$ cat src/rtl/platform_update.sv
// Platform bookkeeping for a jump game: judges landings against the current and
// next platforms, scrolls the landed-on platform back to BASE_X and loads a new one.
module platform_update #(
    parameter int unsigned BASE_X      = 40,
    parameter int unsigned SCREEN_W    = 640,
    parameter int unsigned PERFECT_TOL = 2
) (
    input  logic       clk,
    input  logic       rst,
    input  logic [9:0] new_x,
    input  logic [9:0] new_w,
    input  logic [1:0] new_color,
    input  logic       land_valid,
    input  logic [9:0] land_x,
    input  logic       step,
    input  logic       restart,
    output logic       land_ready,
    output logic [9:0] cur_x,
    output logic [9:0] cur_w,
    output logic [9:0] nxt_x,
    output logic [9:0] nxt_w,
    output logic [1:0] cur_color,
    output logic [1:0] nxt_color,
    output logic [9:0] score,
    output logic [9:0] min,
    output logic [9:0] max,
    output logic       judge_done,
    output logic [1:0] result,
    output logic       game_over
);

    localparam int unsigned W  = 10;
    localparam int unsigned SW = 11;

    localparam logic [1:0] RES_MISS    = 2'b00;
    localparam logic [1:0] RES_STAY    = 2'b01;
    localparam logic [1:0] RES_HIT     = 2'b10;
    localparam logic [1:0] RES_PERFECT = 2'b11;

    typedef enum logic [2:0] {
        S_IDLE,
        S_JUDGE,
        S_SCROLL,
        S_LOAD,
        S_OVER
    } state_t;

    state_t        state;
    logic [W-1:0]  land_q;

    logic [SW-1:0] lx;
    logic [SW-1:0] nxt_end;
    logic [SW-1:0] cur_end;
    logic [SW-1:0] centre;
    logic          in_nxt;
    logic          in_cur;
    logic          perfect;
    logic [SW-1:0] score_inc;
    logic [W-1:0]  score_sat;
    logic [SW-1:0] load_end;
    logic [W-1:0]  load_x;

    // Landing judgement, done in 11 bits so platform ends never wrap.
    always_comb begin
        lx        = SW'(land_q);
        nxt_end   = SW'(nxt_x) + SW'(nxt_w);
        cur_end   = SW'(cur_x) + SW'(cur_w);
        centre    = SW'(nxt_x) + SW'(nxt_w >> 1);
        in_nxt    = (lx >= SW'(nxt_x)) && (lx < nxt_end);
        in_cur    = (lx >= SW'(cur_x)) && (lx < cur_end);
        perfect   = in_nxt && (lx + SW'(PERFECT_TOL) >= centre)
                           && (lx <= centre + SW'(PERFECT_TOL));
        score_inc = SW'(score) + (perfect ? SW'(2) : SW'(1));
        score_sat = (score_inc > SW'(1023)) ? W'(1023) : score_inc[W-1:0];
        load_end  = SW'(new_x) + SW'(new_w);
        load_x    = (load_end > SW'(SCREEN_W))
                    ? W'(SW'(SCREEN_W) - SW'(new_w)) : new_x;
    end

    assign min = cur_x + cur_w;
    assign max = W'(SCREEN_W - 1);

    always_ff @(posedge clk) begin
        judge_done <= 1'b0;
        if (rst || ((state == S_OVER) && restart)) begin
            state      <= S_IDLE;
            land_q     <= '0;
            cur_x      <= W'(BASE_X);
            cur_w      <= W'(60);
            cur_color  <= 2'd0;
            nxt_x      <= W'(200);
            nxt_w      <= W'(60);
            nxt_color  <= 2'd1;
            score      <= '0;
            result     <= RES_MISS;
            land_ready <= 1'b1;
            game_over  <= 1'b0;
        end else begin
            case (state)
                S_IDLE: begin
                    if (land_valid) begin
                        land_q     <= land_x;
                        state      <= S_JUDGE;
                        land_ready <= 1'b0;
                    end
                end
                S_JUDGE: begin
                    judge_done <= 1'b1;
                    if (in_nxt) begin
                        result    <= perfect ? RES_PERFECT : RES_HIT;
                        score     <= score_sat;
                        cur_x     <= nxt_x;
                        cur_w     <= nxt_w;
                        cur_color <= nxt_color;
                        state     <= S_SCROLL;
                    end else if (in_cur) begin
                        result     <= RES_STAY;
                        state      <= S_IDLE;
                        land_ready <= 1'b1;
                    end else begin
                        result    <= RES_MISS;
                        state     <= S_OVER;
                        game_over <= 1'b1;
                    end
                end
                S_SCROLL: begin
                    if (cur_x <= W'(BASE_X)) begin
                        state <= S_LOAD;
                    end else if (step) begin
                        cur_x <= cur_x - W'(1);
                    end
                end
                S_LOAD: begin
                    nxt_x      <= load_x;
                    nxt_w      <= new_w;
                    nxt_color  <= new_color;
                    state      <= S_IDLE;
                    land_ready <= 1'b1;
                end
                S_OVER: begin
                    game_over <= 1'b1;
                end
                default: begin
                    state      <= S_IDLE;
                    land_ready <= 1'b1;
                end
            endcase
        end
    end

endmodule

$ cat config.mk
export PLATFORM = ihp-sg13g2
export DESIGN_NAME = platform_update
export DESIGN_NICKNAME = d
export VERILOG_FILES = /design/src/rtl/platform_update.sv
export SDC_FILE = /design/constraint.sdc
export NUM_CORES = 1
export LEC_CHECK = 0
export ABC_AREA = 1
export BUFFER_PORTS_ARGS = -buffer_cell sg13g2_buf_2
export CORE_ASPECT_RATIO = 1.5
export CORE_MARGIN = 18
export CORE_UTILIZATION = 25
export DETAILED_ROUTE_END_ITERATION = 12
export HOLD_SLACK_MARGIN = 0.03
export PLACE_DENSITY_LB_ADDON = 0.25
export SYNTH_ARGS = -nofsm -noshare
export SYNTH_HDL_FRONTEND = slang
export SYNTH_SLANG_ARGS = --single-unit
$ cat constraint.sdc
create_clock -name clk -period 3.5 [get_ports clk]
set_input_delay 0.175 -clock clk [delete_from_list [all_inputs] [get_ports clk]]
set_output_delay 0.175 -clock clk [all_outputs]
set_load 0.03 [all_outputs]
$ cat ihp-sg13g2_excerpts/config.mk
# From ihp-sg13g2/config.mk (excerpt)
# A value set with ?= is a default, which the design's own settings replace.
export DONT_USE_CELLS += \
sg13g2_lgcp_1 \
sg13g2_sighold \
sg13g2_slgcp_1 \
sg13g2_dfrbp_2
export CORE_MARGIN ?= 17.5
export PLACE_DENSITY ?= 0.65
export MIN_ROUTING_LAYER    ?= Metal2
export MAX_ROUTING_LAYER    ?= Metal5
$ cat ihp-sg13g2_excerpts/tech.lef
# From ihp-sg13g2/lef/sg13g2_tech.lef (excerpt)
LAYER Metal2
  TYPE ROUTING ;
  DIRECTION VERTICAL ;
  PITCH 0.48 ;
  WIDTH 0.20 ;
END Metal2
LAYER Metal3
  TYPE ROUTING ;
  DIRECTION HORIZONTAL ;
  PITCH 0.42 ;
  WIDTH 0.20 ;
END Metal3
LAYER Metal4
  TYPE ROUTING ;
  DIRECTION VERTICAL ;
  PITCH 0.48 ;
  WIDTH 0.20 ;
END Metal4
LAYER Metal5
  TYPE ROUTING ;
  DIRECTION HORIZONTAL ;
  PITCH 0.42 ;
  WIDTH 0.20 ;
END Metal5
# From ihp-sg13g2/lef/sg13g2_stdcell.lef (excerpt)
SITE CoreSite
  CLASS CORE ;
  SIZE 0.48 BY 3.78 ;
END CoreSite
$ cat ihp-sg13g2_excerpts/setRC.tcl
# From ihp-sg13g2/setRC.tcl (excerpt)
# Resistance in kohm and capacitance in pF, per um of wire. Final timing uses extracted values instead.
set_layer_rc -layer Metal2 -resistance 2.53519E-03 -capacitance 1.69121E-04
set_layer_rc -layer Metal3 -resistance 1.54329E-03 -capacitance 1.82832E-04
set_layer_rc -layer Metal4 -resistance 6.31424E-04 -capacitance 1.66454E-04
set_layer_rc -layer Metal5 -resistance 6.84051E-04 -capacitance 8.57431E-05
set_wire_rc -signal -resistance 2.07259E-03 -capacitance 1.73072E-04
set_wire_rc -clock -resistance 2.48603E-03 -capacitance 1.44812E-04
$ cat ihp-sg13g2_excerpts/cells.lib
/* Excerpt of the cell library that the flow read, with its values unchanged. Cells: for some kinds
   of gate, the type with the most total area after synthesis (run 1). Some cells of the worst setup
   path after synthesis (run 1) are included. Delay tables are given for some arcs of that path.
   Where several tables fit an arc's edges, the slowest sets its delay; tables that set no delay on
   this path are left out. Everything else is left out. */
/* ihp-sg13g2/lib/sg13g2_stdcell_typ_1p20V_25C.lib */
library (sg13g2_stdcell_typ_1p20V_25C) {
  delay_model : table_lookup;
  capacitive_load_unit (1,pf);
  leakage_power_unit : "1pW";
  time_unit : "1ns";
  voltage_unit : "1V";
  nom_temperature : 25;
  nom_voltage : 1.2;
  operating_conditions (sg13g2_stdcell_typ_1p20V_25C) {
    process : 1;
    temperature : 25;
    voltage : 1.2;
  }
  lu_table_template (TIMING_DELAY_7x7ds1) {
    variable_1 : input_net_transition;
    variable_2 : total_output_net_capacitance;
  }
  cell (sg13g2_a21oi_1) {
    area : 9.072;
    cell_leakage_power : 114.477;
    pin (Y) {
      direction : "output";
      function : "!((A1*A2)+B1)";
    }
    pin (A1) {
      direction : "input";
      capacitance : 0.00301392;
      rise_capacitance : 0.00298592;
      fall_capacitance : 0.00304192;
    }
    pin (A2) {
      direction : "input";
      capacitance : 0.00304949;
      rise_capacitance : 0.00309582;
      fall_capacitance : 0.00300316;
    }
    pin (B1) {
      direction : "input";
      capacitance : 0.00287829;
      rise_capacitance : 0.0029488;
      fall_capacitance : 0.00280779;
    }
  }
  cell (sg13g2_dfrbpq_1) {
    area : 48.9888;
    cell_leakage_power : 510.516;
    pin (Q) {
      direction : "output";
      function : "IQ";
    }
    pin (CLK) {
      direction : "input";
      capacitance : 0.00276968;
      rise_capacitance : 0.00296935;
      fall_capacitance : 0.00253673;
    }
    pin (D) {
      direction : "input";
      capacitance : 0.00141962;
      rise_capacitance : 0.00140953;
      fall_capacitance : 0.00142972;
    }
    pin (RESET_B) {
      direction : "input";
      capacitance : 0.00508666;
      rise_capacitance : 0.00509659;
      fall_capacitance : 0.00507838;
    }
    ff (IQ,IQN) {
      clear : "RESET_B'";
      clocked_on : "CLK";
      next_state : "D";
    }
  }
  cell (sg13g2_nand2_1) {
    area : 7.2576;
    cell_leakage_power : 81.2456;
    pin (Y) {
      direction : "output";
      function : "!(A*B)";
      timing () {
        related_pin : "A";
        timing_sense : negative_unate;
        timing_type : combinational;
        cell_rise (TIMING_DELAY_7x7ds1) {
          index_1 ("0.0186, 0.0966, 0.174, 0.3294, 0.6408, 1.263, 2.5074");
          index_2 ("0.001, 0.0234, 0.039, 0.0648, 0.108, 0.18, 0.3");
          values ( \
            "0.022718, 0.0868603, 0.130096, 0.20142, 0.320847, 0.520133, 0.85146", \
            "0.0437056, 0.129513, 0.174291, 0.246105, 0.365471, 0.565524, 0.89649", \
            "0.0541793, 0.163308, 0.213434, 0.287968, 0.407899, 0.606988, 0.938816", \
            "0.0673349, 0.215685, 0.278617, 0.36541, 0.493274, 0.695091, 1.0268", \
            "0.0822709, 0.29173, 0.37664, 0.49014, 0.644312, 0.865312, 1.20561", \
            "0.0964593, 0.388683, 0.511224, 0.665425, 0.871485, 1.1448, 1.53076", \
            "0.10454, 0.507495, 0.681373, 0.905076, 1.19194, 1.56387, 2.05647" \
          );
        }
      }
    }
    pin (A) {
      direction : "input";
      capacitance : 0.00288593;
      rise_capacitance : 0.00292764;
      fall_capacitance : 0.00284422;
    }
    pin (B) {
      direction : "input";
      capacitance : 0.00297812;
      rise_capacitance : 0.00309603;
      fall_capacitance : 0.0028602;
    }
  }
  cell (sg13g2_nor2b_1) {
    area : 9.072;
    pin (Y) {
      direction : "output";
      function : "!(A+!B_N)";
      timing () {
        related_pin : "A";
        timing_sense : negative_unate;
        timing_type : combinational;
        cell_fall (TIMING_DELAY_7x7ds1) {
          index_1 ("0.0186, 0.0966, 0.174, 0.3294, 0.6408, 1.263, 2.5074");
          index_2 ("0.001, 0.0234, 0.039, 0.0648, 0.108, 0.18, 0.3");
          values ( \
            "0.0218649, 0.0737125, 0.108211, 0.165156, 0.260477, 0.419347, 0.684112", \
            "0.0430792, 0.119788, 0.157283, 0.215415, 0.310776, 0.469645, 0.734273", \
            "0.0544813, 0.15415, 0.198173, 0.261727, 0.359744, 0.518857, 0.783385", \
            "0.0687593, 0.205549, 0.262289, 0.339516, 0.449647, 0.615229, 0.880707", \
            "0.0872191, 0.280762, 0.358065, 0.460062, 0.597672, 0.79008, 1.07372", \
            "0.108967, 0.384378, 0.495463, 0.635317, 0.822715, 1.06855, 1.40809", \
            "0.130693, 0.515384, 0.677396, 0.882971, 1.1426, 1.48354, 1.92662" \
          );
        }
      }
    }
    pin (A) {
      direction : "input";
      capacitance : 0.00292348;
      rise_capacitance : 0.00299738;
      fall_capacitance : 0.00284958;
    }
    pin (B_N) {
      direction : "input";
      capacitance : 0.00226593;
      rise_capacitance : 0.00229613;
      fall_capacitance : 0.00223574;
    }
  }
  cell (sg13g2_xor2_1) {
    area : 14.5152;
    pin (X) {
      direction : "output";
      function : "(A^B)";
      timing () {
        related_pin : "B";
        timing_sense : positive_unate;
        timing_type : combinational;
        when : "!A";
        cell_rise (TIMING_DELAY_7x7ds1) {
          index_1 ("0.0186, 0.0966, 0.174, 0.3294, 0.6408, 1.263, 2.5074");
          index_2 ("0.001, 0.0234, 0.039, 0.0648, 0.108, 0.18, 0.3");
          values ( \
            "0.0748588, 0.203347, 0.292217, 0.440351, 0.688996, 1.10486, 1.79748", \
            "0.106176, 0.236836, 0.326459, 0.474968, 0.723575, 1.1395, 1.83238", \
            "0.127468, 0.258204, 0.347816, 0.496313, 0.745252, 1.16054, 1.85355", \
            "0.158904, 0.289961, 0.379787, 0.528071, 0.776976, 1.1926, 1.8856", \
            "0.203132, 0.33678, 0.426962, 0.574869, 0.823816, 1.23898, 1.93141", \
            "0.26273, 0.40308, 0.493507, 0.641577, 0.890709, 1.30495, 1.99694", \
            "0.338786, 0.497061, 0.586137, 0.734581, 0.983348, 1.39776, 2.08997" \
          );
        }
      }
    }
    pin (A) {
      direction : "input";
      capacitance : 0.00574527;
      rise_capacitance : 0.00581365;
      fall_capacitance : 0.00567688;
    }
    pin (B) {
      direction : "input";
      capacitance : 0.00513561;
      rise_capacitance : 0.00521677;
      fall_capacitance : 0.00505445;
    }
  }
}
# [After elaboration in Yosys (flattened, before gate mapping)]
# Cells that the tools add are included.
[word_totals] ff_bits=72 latchBits=0 ram_bits=0 romBits=0 input_bits=37 out_inout_bits=79 word_cells=85 memories=0
[classes] addsub=10 multipliers=0 n_div=0 n_lt_le_gt_ge=9 n_eq_ne=12 shift=0 n_mux=23 n_bitwise=2 n_reduce_logical=16
[op_table] operator="10-bit two-way mux" count=5
[op_table] operator="10-bit by 10-bit adder with 11-bit output" count=3
[op_table] operator="11-bit by 10-bit > comparator with 1-bit output, second input constant" count=2
[op_table] operator="10-bit by 11-bit less-than comparator with 1-bit output" count=2
[op_table] operator="10-bit greater-or-equal comparator" count=2
[op_table] operator="10-bit case mux with 2 select lines" count=1
[op_table] operator="2-bit != test, second input constant" count=8
[op_table] operator="3-bit two-way mux" count=4
[op_table] operator="3-bit case mux with 4 select lines" count=1
[op_table] operator="10-bit by 2-bit adder with 11-bit output" count=1
[op_table] operator="10-bit by 2-bit adder with 11-bit output, second input constant" count=1
[op_table] operator="10-bit by 9-bit adder with 11-bit output" count=1
[op_table] operator="11-bit by 2-bit adder with 11-bit output, second input constant" count=1
[op_table] operator="11-bit greater-or-equal comparator" count=1
[op_table] operator="10-bit by 11-bit less-or-equal comparator with 1-bit output" count=1
[op_table] operator="10-bit adder" count=1
[op_table] operator="10-bit by 6-bit less-or-equal comparator with 1-bit output, second input constant" count=1
[op_table] operator="10-bit by 1-bit subtractor with 10-bit output, second input constant" count=1
[op_table] operator="10-bit subtractor, first input constant" count=1
[op_table] operator="1-bit two-way mux" count=8
[op_table] operator="4-bit AND reduction" count=2
[op_table] operator="3-bit by 2-bit equality test with 1-bit output, second input constant" count=2
[op_table] operator="3-bit AND reduction" count=2
[op_table] operator="1-bit logical AND" count=5
[op_table] operator="other kinds (11)" count=15

# [Longest topological paths before layout]
# Gate-level depths: netlist (run 1).
[logic_depth] word_depth=9 mapped_depth=30 ltp_nobuf=29

# [Worst setup path after synthesis (run 1)]
# Ideal clock, no wire load.
[synth_timing] path_kind="register to register" start="reg nxt_x[0]" end="reg score[8]" t_arrival_ns=2.510 required_ns=3.382 slack_ns=0.872 stages_incl_launch_ff=27 path_buffers=1 period_less_slack_ns=2.628 path_cell_list="dfrbpq_1 > buf_16 > nand2_2 > o21ai_1 > xor2_1 > nand2_2 > nand2b_1 > nand2b_1 > nor2_1 > nand2_2 > inv_1 > nand2_1 > nand2_1 > nand2_1 > nor2_1 > nor2_1 > nand2_1 > nand2_1 > nand2_1 > nand2_2 > nand2_2 > nand3_1 > nor3_2 > nand3_1 > nand2b_1 > nor2_1 > nor2b_1"
[synth_between] elab_chain_len=9 elab_cells_between_ends=15
[synth_rtl] element="start, declared" line_no="20" rtl="output logic [9:0] nxt_x,"
[synth_rtl] element="start signal, assigned" line_no="134" rtl="nxt_x <= load_x;"
[synth_rtl] element="parallel branches: the longest is 9 deep, another holds 10-bit by 9-bit adder with 11-bit output"
[synth_rtl] element="end signal, assigned" line_no="111" rtl="score <= score_sat;"
[synth_rtl] element="end, declared" line_no="24" rtl="output logic [9:0] score,"
# Parallel ways; which one is timed is not known.
# A chain may end at the register's enable or synchronous reset.

# [Final worst setup path (run 1)]
[layout_timing] start="reg nxt_x[0]" end="reg cur_w[0]"
[layout_between] elab_chain_len=4 elab_cells_between_ends=5
[layout_rtl] element="10-bit by 10-bit adder with 11-bit output" line_no="66" rtl="nxt_end = SW'(nxt_x) + SW'(nxt_w);"
[layout_rtl] element="10-bit by 11-bit less-than comparator with 1-bit output" line_no="69" rtl="in_nxt = (lx >= SW'(nxt_x)) && (lx < nxt_end);"
[layout_rtl] element="1-bit logical AND (*)" line_no="69"
[layout_rtl] element="2-bit AND reduction (no line) (*)"
[layout_rtl] element="end signal, assigned" line_no="113" rtl="cur_w <= nxt_w;"
[layout_rtl] element="end, declared" line_no="19" rtl="output logic [9:0] cur_w,"
# Mark *: on every way between the ends. The rest lies on a longest branch, timed or not.

# [Use of the excerpt's cells after synthesis (run 1)]
[synth_cells_by_type] cell_type="dfrbpq_1" count=72 total_area_um2=3527.2
[synth_cells_by_type] cell_type="nand2_1" count=217 total_area_um2=1574.9
[synth_cells_by_type] cell_type="a21oi_1" count=101 total_area_um2=916.3
[synth_cells_by_type] cell_type="xor2_1" count=22 total_area_um2=319.3
[synth_cells_by_type] cell_type="nor2b_1" count=9 total_area_um2=81.6
[synth_cells_by_type] cell_type="other types (26)" count=539 total_area_um2=4655.3
[synth_cells_by_type] cell_type="all cells" count=960 total_area_um2=11074.6

# [Cell delays on the worst setup path before layout (run 1)]
# Ideal clock, no wire load.
[synth_path_start] path_kind="register to register" launch_clock_arrival_ns=0.0000
[synth_arcs] cell_type="dfrbpq_1" pins="CLK to Q" edges="rise to rise" in_slew_ns=0.0000 fanout=2 load_cap_pF=0.0473 arc_delay_ns=0.2790
[synth_arcs] cell_type="buf_16" pins="A to X" edges="rise to rise" in_slew_ns=0.1990 fanout=7 load_cap_pF=0.0271 arc_delay_ns=0.1292
[synth_arcs] cell_type="nand2_2" pins="B to Y" edges="rise to fall" in_slew_ns=0.0295 fanout=3 load_cap_pF=0.0145 arc_delay_ns=0.0669
[synth_arcs] cell_type="o21ai_1" pins="A1 to Y" edges="fall to rise" in_slew_ns=0.0562 fanout=3 load_cap_pF=0.0160 arc_delay_ns=0.1869
[synth_arcs] cell_type="xor2_1" pins="B to X" edges="rise to rise" in_slew_ns=0.1923 fanout=2 load_cap_pF=0.0088 arc_delay_ns=0.1769
[synth_arcs] cell_type="nand2_2" pins="A to Y" edges="rise to fall" in_slew_ns=0.1115 fanout=4 load_cap_pF=0.0137 arc_delay_ns=0.0858
[synth_arcs] cell_type="nand2b_1" pins="A_N to Y" edges="fall to fall" in_slew_ns=0.0671 fanout=2 load_cap_pF=0.0051 arc_delay_ns=0.1002
[synth_arcs] cell_type="nand2b_1" pins="A_N to Y" edges="fall to fall" in_slew_ns=0.0486 fanout=4 load_cap_pF=0.0118 arc_delay_ns=0.1215
[synth_arcs] cell_type="nor2_1" pins="A to Y" edges="fall to rise" in_slew_ns=0.0860 fanout=2 load_cap_pF=0.0089 arc_delay_ns=0.1107
[synth_arcs] cell_type="nand2_2" pins="B to Y" edges="rise to fall" in_slew_ns=0.0976 fanout=3 load_cap_pF=0.0088 arc_delay_ns=0.0766
[synth_arcs] cell_type="inv_1" pins="A to Y" edges="fall to rise" in_slew_ns=0.0468 fanout=1 load_cap_pF=0.0029 arc_delay_ns=0.0338
[synth_arcs] cell_type="nand2_1" pins="A to Y" edges="rise to fall" in_slew_ns=0.0260 fanout=3 load_cap_pF=0.0088 arc_delay_ns=0.0656
[synth_arcs] cell_type="(+3 left out)"
[synth_arcs] cell_type="nor2_1" pins="B to Y" edges="rise to fall" in_slew_ns=0.0471 fanout=1 load_cap_pF=0.0028 arc_delay_ns=0.0347
[synth_arcs] cell_type="nand2_1" pins="A to Y" edges="fall to rise" in_slew_ns=0.0261 fanout=1 load_cap_pF=0.0031 arc_delay_ns=0.0309
[synth_arcs] cell_type="nand2_1" pins="B to Y" edges="rise to fall" in_slew_ns=0.0325 fanout=1 load_cap_pF=0.0028 arc_delay_ns=0.0473
[synth_arcs] cell_type="nand2_1" pins="A to Y" edges="fall to rise" in_slew_ns=0.0361 fanout=1 load_cap_pF=0.0060 arc_delay_ns=0.0427
[synth_arcs] cell_type="nand2_2" pins="B to Y" edges="rise to fall" in_slew_ns=0.0443 fanout=3 load_cap_pF=0.0114 arc_delay_ns=0.0649
[synth_arcs] cell_type="nand2_2" pins="A to Y" edges="fall to rise" in_slew_ns=0.0511 fanout=3 load_cap_pF=0.0088 arc_delay_ns=0.0412
[synth_arcs] cell_type="nand3_1" pins="A to Y" edges="rise to fall" in_slew_ns=0.0394 fanout=4 load_cap_pF=0.0137 arc_delay_ns=0.1297
[synth_arcs] cell_type="nor3_2" pins="C to Y" edges="fall to rise" in_slew_ns=0.1475 fanout=6 load_cap_pF=0.0197 arc_delay_ns=0.1705
[synth_arcs] cell_type="nand3_1" pins="A to Y" edges="rise to fall" in_slew_ns=0.1712 fanout=3 load_cap_pF=0.0081 arc_delay_ns=0.1378
[synth_arcs] cell_type="nand2b_1" pins="A_N to Y" edges="fall to fall" in_slew_ns=0.1132 fanout=2 load_cap_pF=0.0059 arc_delay_ns=0.1202
[synth_arcs] cell_type="nor2_1" pins="B to Y" edges="fall to rise" in_slew_ns=0.0641 fanout=1 load_cap_pF=0.0030 arc_delay_ns=0.0612
[synth_arcs] cell_type="nor2b_1" pins="A to Y" edges="rise to fall" in_slew_ns=0.0552 fanout=1 load_cap_pF=0.0014 arc_delay_ns=0.0330
[synth_capture] t_arrival_ns=2.5101 required_ns=3.3823 slack_ns=0.8722

==> impl_metrics.ini, run 1 <==
[sta]
hold_viol = 0
relSlewSlack_pct = 86.74
setup_ws_ps = 488.8
tns_ps = 0
timing.fmax_mhz = 332.1
report.final.slew_viol_count = 0
fin_crit_sh_pct = 86.04
fin_skew_ps = 8.543
period_needed_ps = 3011
drv_fanout = 1
rsz0062_at_grt = false
setup_viol = 0
tightestPinTransition_ps = 332.4

[finish]
diodes = 0
drive_above_1_share_pct = 12.60
layout_common_cells = nand2_1 (217), inv_1 (121), buf_2 (105)
nets = 1174
final_common_cell = nand2_1
syn_to_final_growth_pct = 18.17
n_fill_cell = 3102
seqCellArea_um2 = 3527
multiInputGateArea_um2 = 6303

[grt]
grt_pass1_vias = 6041
grt_pass1_wl_mm = 42.13
grtUsageTotal_pct = 6.187
grt_antenna_before_repair = 0
grt_overflow = 0
grt_max_degree = 17

[critical_path]
endpoint_kind = flip-flop
start_kind = flip-flop
worstPathRequired_ps = 3680
crit_arrival_ps = 3190
critical_path_peak_fanout = 8
path_cells = nand2_1 -> o21ai_1 -> nand2_1 -> nand2_1 -> nand2_2 -> nand3_1 -> nand3_1 -> nand2_1 -> nand2_1 -> nand3_1 -> nand2_1 -> nand2b_1 -> nand2_1 -> a21oi_1 -> nand2_1 -> nand2_1 -> nand2_1 -> nor2_2 -> buf_1 -> buf_1 -> buf_1 -> buf_1 -> o21ai_1 -> a21oi_1
rrSetupSlack_ps = 490
critPathLaunch = nxt_x[0]
slowest_stage = dfrbpq_1
reg2reg_depth = 24
path_buf_inv = 4
critical_path_class = flip-flop to flip-flop
critical_path.max_stage_delay_ps = 270
crit_family = simple AND/OR/NAND/NOR gates
crit_top_cell = nand2_1
crit_end = cur_w[0]
worstReg2RegStart = nxt_x[0]
reg2reg_to = cur_w[0]
critical_path_depth = 24

[clocking]
insertion_delay_ps = 300
cts_setup_buffers = 0
clk_pin_slew_ps = 30
h-tree-depth = 4
tritoncts = done
clockBufferDepth = 2
cts.sinks = 72
clock-root-buffer = buf_8
cts_buffers = 17

[pwr]
p_leak_nw = 1924
ir_drop_mv = 12.76
p_sw_mw = 1.451
p_sw_share_pct = 36.50
intPower_mw = 2.522
power.share.sequential_pct = 37.0
p_per_area_nw_per_um2 = 303.7
clockPowerShare_pct = 25.1
pwr-share-comb_pct = 37.9

[die]
core_um2 = 43400
nWellTaps = 0
die_h_um = 293.8
num_io_pins = 116
die-area_um2 = 61060
start_util_pct = 25.52
row_count = 67
die_w_um = 207.9

[logic_synthesis]
yosys_warnings = 1
syn_inst = 960
synth_top_area_share_pct = 31.85
synthTopCellsByArea = dfrbpq_1 (32%), nand2_1 (14%), a21oi_1 (8.3%)
avgSynthCellArea_um2 = 11.54
netlist-cell-type-count = 31
synth-seq-cells = 72
ys_seq_area_share_pct = 31.85
synth_top_area_cell = dfrbpq_1
netlist_area_um2 = 11080

[routing]
drt-initial-drc-count = 309
wl_metal3_mm = 10.79
finalWirelength_mm = 27.89
wire_per_inst_um = 24.40
first_pass_iters = 5
drc_errors = 0
wl_metal4_um = 886
drtAntennaViolNets = 0
vias_per_cell = 5.464
metal2_length_mm = 16.22
num_vias = 6245

[placed_design]
hpwlAfterDp_mm = 23.30
gp_congestion = 0.5058
io_buffers = 105
dp_slack_ps = 409.1

[job]
cap_viol_max_count = 0

[min_path]
hold_class = input pin to flip-flop

[run_status]
violations = max-fanout violations
status = complete, but fails checks
timing repair:
item | 4_1_cts | 5_1_grt
gates resized for setup | 0 | 1
hold buffers | 0 | 2
endpoints found under the hold margin | 0 | 2
endpoints found under the setup margin | 0 | 1
cell type report:
class | count | share of cell area [%]
multi-input combinational | 707 | 48.16
sequential | 72 | 26.95
inverter | 114 | 4.755
clock inverter | 8 | 0.3327
timing repair buffer | 143 | 9.524
clock buffer | 17 | 5.726
tie | 82 | 4.547
cell families (layout without fill, tap and decap cells):
| family | after synthesis | after routing | synth area share [%] |
|---|---|---|---|
| compound gates | 201 | 201 | 16.90 |
| buf+inv | 179 | 282 | 11.14 |
| simple gates | 450 | 450 | 32.64 |
| flops | 72 | 72 | 31.85 |
| xor+xnor | 56 | 56 | 7.340 |
| other cells | 2 | 82 | 0.1311 |
metal layers:
layer   vias up  GRT usage [%]  part of all wire [%]
Metal5        -              0                     0
Metal4        0         0.1649                   3.2
Metal3      116          8.587                    39
Metal2     2736          16.83                    58
Metal1     3393              -                     -
sequential cells by signal, summed over array words and instances (netlist names):
register and cells:
cur_color 2, cur_w 10, cur_x 10, game_over 1, judge_done 1, land_q 10, land_ready 1, nxt_color 2
nxt_w 10, nxt_x 10, result 2, score 10, state 3
synth_stat cells:
cell type,instances
nand2_1,217
inv_1,113
a21oi_1,101
nor2_1,83
o21ai_1,82
dfrbpq_1,72
nand3_1,57
buf_1,52
nand2b_1,34
xnor2_1,34
xor2_1,22
nand2_2,15
a22oi_1,13
nor3_1,12
nor2b_1,9
buf_4,8
nand3b_1,6
a221oi_1,4
nand4_1,4
buf_2,3
nor2_2,3
nor4_1,3
or2_1,3
and2_1,2
buf_16,2
a21o_1,1
inv_2,1
nor3_2,1
or2_2,1
tiehi,1
tielo,1
power by group through the flow:
| stage | Sequential [mW] | Clock (mW) | Combinational [mW] |
|---|---|---|---|
| 5_1_grt | 1.50 | 1.06 | 1.69 |
| 3_5_place_dp | 1.48 | 0 | 1.52 |
| 3_3_place_gp | 1.48 | 0 | 1.52 |
| 6_report | 1.47 | 0.999 | 1.50 |
| 4_1_cts | 1.48 | 1.02 | 1.53 |
| 2_1_floorplan | 1.47 | 0 | 1.03 |
worst min path at each step:
| stage | from | to | slack (ps) | cells after the start |
|---|---|---|---|---|
| 2_1_floorplan | state[0] | state[0] | 260 | 1 |
| 3_3_place_gp | state[0] | state[0] | 290 | 1 |
| 3_5_place_dp | state[0] | state[0] | 290 | 1 |
| 4_1_cts | new_color[0] | nxt_color[0] | 40 | 3 |
| 5_1_grt | land_x[6] | land_q[6] | 40 | 3 |
| 6_report | new_color[0] | nxt_color[0] | 70 | 3 |
tightest hold or removal path, stage by stage:
cell and delay (ps):
buf_2 60, nand2_1 30, nand3_1 60
metrics by stage:
stage	util, %	power, mW	cells	cell area (um2)	hold WS [ps]
global route	30.16	4.251	1143	13090	35.22
CTS	30.07	4.022	1141	13050	43.19
finish	30.16	3.974	1143	13090	69.45
detailed placement	28.25	3.008	1116	12260	286.6
floorplan	-	2.502	1040	11660	264.9
global placement	28.25	3.003	1116	12260	285.4
(Power assumes the default switching activity.)
==> run 2, diff against run 1 <==
- BUFFER_PORTS_ARGS: -buffer_cell sg13g2_buf_2 -> -buffer_cell sg13g2_buf_4
==> run 2 against run 1 <==
  * The run still ends with max-fanout violations unresolved
  * Cell area grew 4.0%
  * Sequential power is essentially flat
  * Non-clock buffer count shrank 3
  * Sequential share of layout area shrank 1.0 points
  * Critical path depth grew 1
  * Wire length shrank 2.8%
==> impl_metrics.ini, run 2 (synthesis results as in run 1) <==
[finish]
final_area_um2 = 13620
nets = 1171
drive_above_1_share_pct = 12.54
final_util_pct = 31.37
stdcell_count = 1140
diodes = 0
n_fill_cell = 3039
layout_common_cells = nand2_1 (217), inv_1 (121), buf_4 (105)
syn_to_final_growth_pct = 22.94
final_common_cell = nand2_1

[routing]
num_vias = 6048
wl_metal3_mm = 10.66
first_pass_iters = 4
drt-initial-drc-count = 270
wl_metal4_um = 895
wire_per_inst_um = 23.78
vias_per_cell = 5.305
drc_errors = 0
metal2_length_mm = 15.54
finalWirelength_mm = 27.10
drtAntennaViolNets = 0

[clocking]
h-tree-depth = 4
cts.sinks = 72
tritoncts = done
insertion_delay_ps = 300
cts_resized = 0
cts_setup_buffers = 0
postCtsHoldBufs = 0
cts_buffers = 17
clk_pin_slew_ps = 30
clockBufferDepth = 2
clock-root-buffer = buf_8

[sta]
rsz0062_at_grt = false
tns_ps = 0
drv_fanout = 1
period_needed_ps = 2984
setup_viol = 0
timing.fmax_mhz = 335.2
fin_skew_ps = 6.415
fin_crit_sh_pct = 85.24
relSlewSlack_pct = 87.55
hold_viol = 0
report.final.slew_viol_count = 0
tightestPinTransition_ps = 312.3

[pwr]
ir_drop_mv = 9.113
p_leak_nw = 1909
intPower_mw = 2.612
power.share.sequential_pct = 36.5
clockPowerShare_pct = 24.5
p_sw_share_pct = 35.51
pwr-share-comb_pct = 39.0
p_per_area_nw_per_um2 = 297.7
p_sw_mw = 1.439

[die]
num_io_pins = 116
core_um2 = 43400
row_count = 67
die_h_um = 293.8
die_w_um = 207.9
die-area_um2 = 61060
nWellTaps = 0
start_util_pct = 25.52

[min_path]
hold_class = input pin to flip-flop
hold_path_end = nxt_color[1]
hp-start = new_color[1]
min_path_cells = 3

[run_status]
violations = max-fanout violations
status = complete, but fails checks

[placed_design]
hpwlAfterDp_mm = 22.81
io_buffers = 105
gp_congestion = 0.5044
post_dp_cell_area_um2 = 12820
dp.cells = 1115

[critical_path]
start_kind = flip-flop
critical_path_peak_fanout = 8
worstReg2RegStart = nxt_x[0]
rrSetupSlack_ps = 520
worstPathRequired_ps = 3690
reg2reg_depth = 25
endpoint_kind = flip-flop
crit_arrival_ps = 3170
critPathLaunch = nxt_x[0]
reg2reg_to = score[8]
critical_path_class = flip-flop to flip-flop

[grt]
grt_antenna_before_repair = 0
grt_pass1_vias = 6050
grt_pass1_wl_mm = 41.44
grt_max_degree = 17
grtUsageTotal_pct = 6.056
grt_overflow = 0

[job]
cap_viol_max_count = 0
run 2: stage by stage:
step / setup slack, ps / hold slack, ps / power [mW]
3_3_place_gp: 612.8 / 288.4 / 3.103
6_report: 516.5 / 58.04 / 4.053
4_1_cts: 536.5 / 31.35 / 4.115
3_5_place_dp: 547.1 / 298.8 / 3.108
2_1_floorplan: 872.2 / 264.9 / 2.502
5_1_grt: 114.1 / 39.12 / 4.341
run 2: layout make-up:
class                   count  area, um2  share of cell area, %
tie cells                  82      595.1                  4.371
clock buffers              17      749.3                  5.504
flip-flops and latches     72       3527                  25.91
repair buffers            140       1778                  13.06
clock inverters             8      43.55                 0.3198
multi-input cells         707       6300                  46.27
inverters                 114      622.3                  4.571
run 2: metal layers:
| metal | track usage, % | share of wire, % | up-vias |
|---|---|---|---|
| Metal1 | - | - | 3382 |
| Metal3 | 8.702 | 39 | 84 |
| Metal5 | 0 | 0.037 | - |
| Metal2 | 16.15 | 57 | 2579 |
| Metal4 | 0.1147 | 3.3 | 3 |
run 2: worst max path at each step:
stage	endpoint	slack [ps]	cells after the start
floorplan	score[8]	870	26
detailed placement	score[8]	550	25
global route	score[8]	110	25
CTS	score[8]	540	25
global placement	score[8]	610	25
finish	score[8]	520	25
run 2: power by group through the flow:
| stage | combinational [mW] | sequential (mW) | clock (mW) |
|---|---|---|---|
| 2_1_floorplan | 1.03 | 1.47 | 0 |
| 3_3_place_gp | 1.61 | 1.49 | 0 |
| 3_5_place_dp | 1.61 | 1.49 | 0 |
| 4_1_cts | 1.62 | 1.49 | 1.01 |
| 5_1_grt | 1.78 | 1.51 | 1.05 |
| 6_report | 1.58 | 1.48 | 0.993 |
run 2: critical path, stage by stage, from the launching register on:
cell      delay, ps
dfrbpq_1        270
nand2_2         120
o21ai_1         240
xor2_1          200
nand2_2         100
nand2b_1        120
nand2b_1        160
nor2_1          140
nand2_2          90
inv_1            40
nand2_1          80
nand2_1          70
nand2_1          60
nor2_1           60
nor2_1           40
nand2_1          40
nand2_1          60
nand2_1          60
nand2_2          90
nand2_2          50
nand3_1         160
nor3_2          210
nand3_1         170
nand2b_1        140
nor2_1           70
nor2b_1          40
==> run 3, diff against run 2 <==
- PLACE_DENSITY: default -> 0.49
- PLACE_DENSITY_LB_ADDON: 0.25 -> default
==> run 3 against run 2 <==
  * Largest cell class unchanged
  * Combinational power about the same
  * First-iteration DRC count decreased by 26%
  * Die area did not move
  * Largest power group unchanged
  * Clock skew increased by 1.5 ps
  * Global-route usage is 0.14 points higher
  * Sequential share of layout area is essentially flat
  * Critical path type unchanged
  * The flow still finishes with violations (max-fanout violations)
  * Register-to-register slack improved by 20 ps
  * Critical endpoint is now cur_x[2]
  * Cell area about the same
  * Core utilization hardly changed
  * Via count shrank 0.53%
==> impl_metrics.ini, run 3 (synthesis results as in run 1) <==
[critical_path]
crit_end = cur_x[2]
rrSetupSlack_ps = 540
critical_path_peak_fanout = 8
crit_family = simple AND/OR/NAND/NOR gates
path_buf_inv = 3
endpoint_kind = flip-flop
slowest_stage = dfrbpq_1
reg2reg_depth = 25
worstPathRequired_ps = 3680
reg2reg_to = cur_x[2]
start_kind = flip-flop
crit_arrival_ps = 3140
critical_path.max_stage_delay_ps = 280
crit_top_cell = nand2_1
critical_path_depth = 25
critical_path_class = flip-flop to flip-flop
worstReg2RegStart = nxt_x[0]
critPathLaunch = nxt_x[0]

[sta]
relSlewSlack_pct = 78.26
drv_fanout = 1
tightestPinTransition_ps = 545.0
rsz0062_at_grt = false
fin_crit_sh_pct = 84.57
fin_skew_ps = 7.923
setup_viol = 0
report.final.slew_viol_count = 0
period_needed_ps = 2960
timing.fmax_mhz = 337.8
timing.hold.ws_ps = 57.74
hold_viol = 0
tns_ps = 0

[pwr]
pwr-share-comb_pct = 39.0
ir_drop_mv = 39.08
intPower_mw = 2.613
p_per_area_nw_per_um2 = 297.9
p_leak_nw = 1915
clockPowerShare_pct = 24.6
p_sw_mw = 1.444
power.share.sequential_pct = 36.3
p_sw_share_pct = 35.57

[finish]
diodes = 0
n_fill_cell = 3009
syn_to_final_growth_pct = 23.00
nets = 1172
multiInputGateArea_um2 = 6300
seqCellArea_um2 = 3527
layout_common_cells = nand2_1 (217), inv_1 (121), buf_4 (105)
drive_above_1_share_pct = 12.53
final_common_cell = nand2_1

[run_status]
violations = max-fanout violations
status = complete, but fails checks

[routing]
vias_per_cell = 5.273
drtAntennaViolNets = 0
num_vias = 6016
wire_per_inst_um = 24.09
first_pass_iters = 4
drt-initial-drc-count = 200
drc_errors = 0
finalWirelength_mm = 27.49

[min_path]
min_path_cells = 3
hold_class = input pin to flip-flop

[clocking]
cts_buffers = 17
h-tree-depth = 4
clk_pin_slew_ps = 30
cts.sinks = 72
cts_resized = 0
postCtsHoldBufs = 0
clock-root-buffer = buf_8
insertion_delay_ps = 300
tritoncts = done
clockBufferDepth = 2
cts_setup_buffers = 0

[die]
die_w_um = 207.9
row_count = 67
start_util_pct = 25.52
core_um2 = 43400
num_io_pins = 116
nWellTaps = 0
die-area_um2 = 61060
die_h_um = 293.8

[placed_design]
gp_congestion = 0.4921
io_buffers = 105
hpwlAfterDp_mm = 23.14

[grt]
grt_antenna_before_repair = 0
grtUsageTotal_pct = 6.195
grt_pass1_vias = 6138
grt_overflow = 0
grt_pass1_wl_mm = 42.21
grt_max_degree = 17

[job]
cap_viol_max_count = 0
==> run 3: cell count changes in the layout (fill, tap and decap cells not counted), sizes merged <==
cell and delta:
buf +1
==> run 3: worst min path at each step <==
stage | startpoint | to | slack, ps
floorplan | state[0] | state[0] | 260
global placement | state[0] | state[0] | 280
detailed placement | state[0] | state[0] | 290
CTS | new_color[1] | nxt_color[1] | 30
global route | new_color[1] | nxt_color[1] | 40
finish | new_color[1] | nxt_color[1] | 60
==> run 3: layout make-up <==
type	count	area share (%)
multi-input cells	707	46.24
flip-flops and latches	72	25.89
repair buffers	141	13.11
clock buffers	17	5.501
inverters	114	4.568
tie cells	82	4.369
clock inverters	8	0.3197
==> run 3: power groups by stage <==
stage          clock network (mW)  logic [mW]  registers (mW)
2_1_floorplan                   0        1.03            1.47
3_3_place_gp                    0        1.61            1.49
3_5_place_dp                    0        1.62            1.49
4_1_cts                      1.02        1.62            1.48
5_1_grt                      1.05        1.78            1.50
6_report                     1.00        1.58            1.47
==> run 3: tightest hold or removal path, cell delays in order <==
cell and delay [ps]:
buf_4 60, a21oi_1 60, nor2_1 30
==> run 3: layer usage <==
layer / GRT usage [%] / up-vias / part of all wire (%) / wire length, um
Metal1: - / 3379 / - / -
Metal2: 16.63 / 2573 / 60 / 16400
Metal3: 8.667 / 64 / 38 / 10520
Metal4: 0.3011 / 0 / 2.1 / 575
Metal5: 0 / - / 0 / 0
==> run 3: through the flow <==
stage / setup slack (ps) / power (mW) / std cells / instance area, um2 / util, %
after global routing: 108.0 / 4.340 / 1141 / 13620 / 31.39
after floorplan: 872.2 / 2.502 / 1040 / 11660 / -
after CTS: 542.7 / 4.120 / 1141 / 13620 / 31.39
after detailed placement: 547.2 / 3.106 / 1116 / 12830 / 29.56
after global placement: 639.4 / 3.102 / 1116 / 12830 / 29.56
final: 540.1 / 4.058 / 1141 / 13620 / 31.39
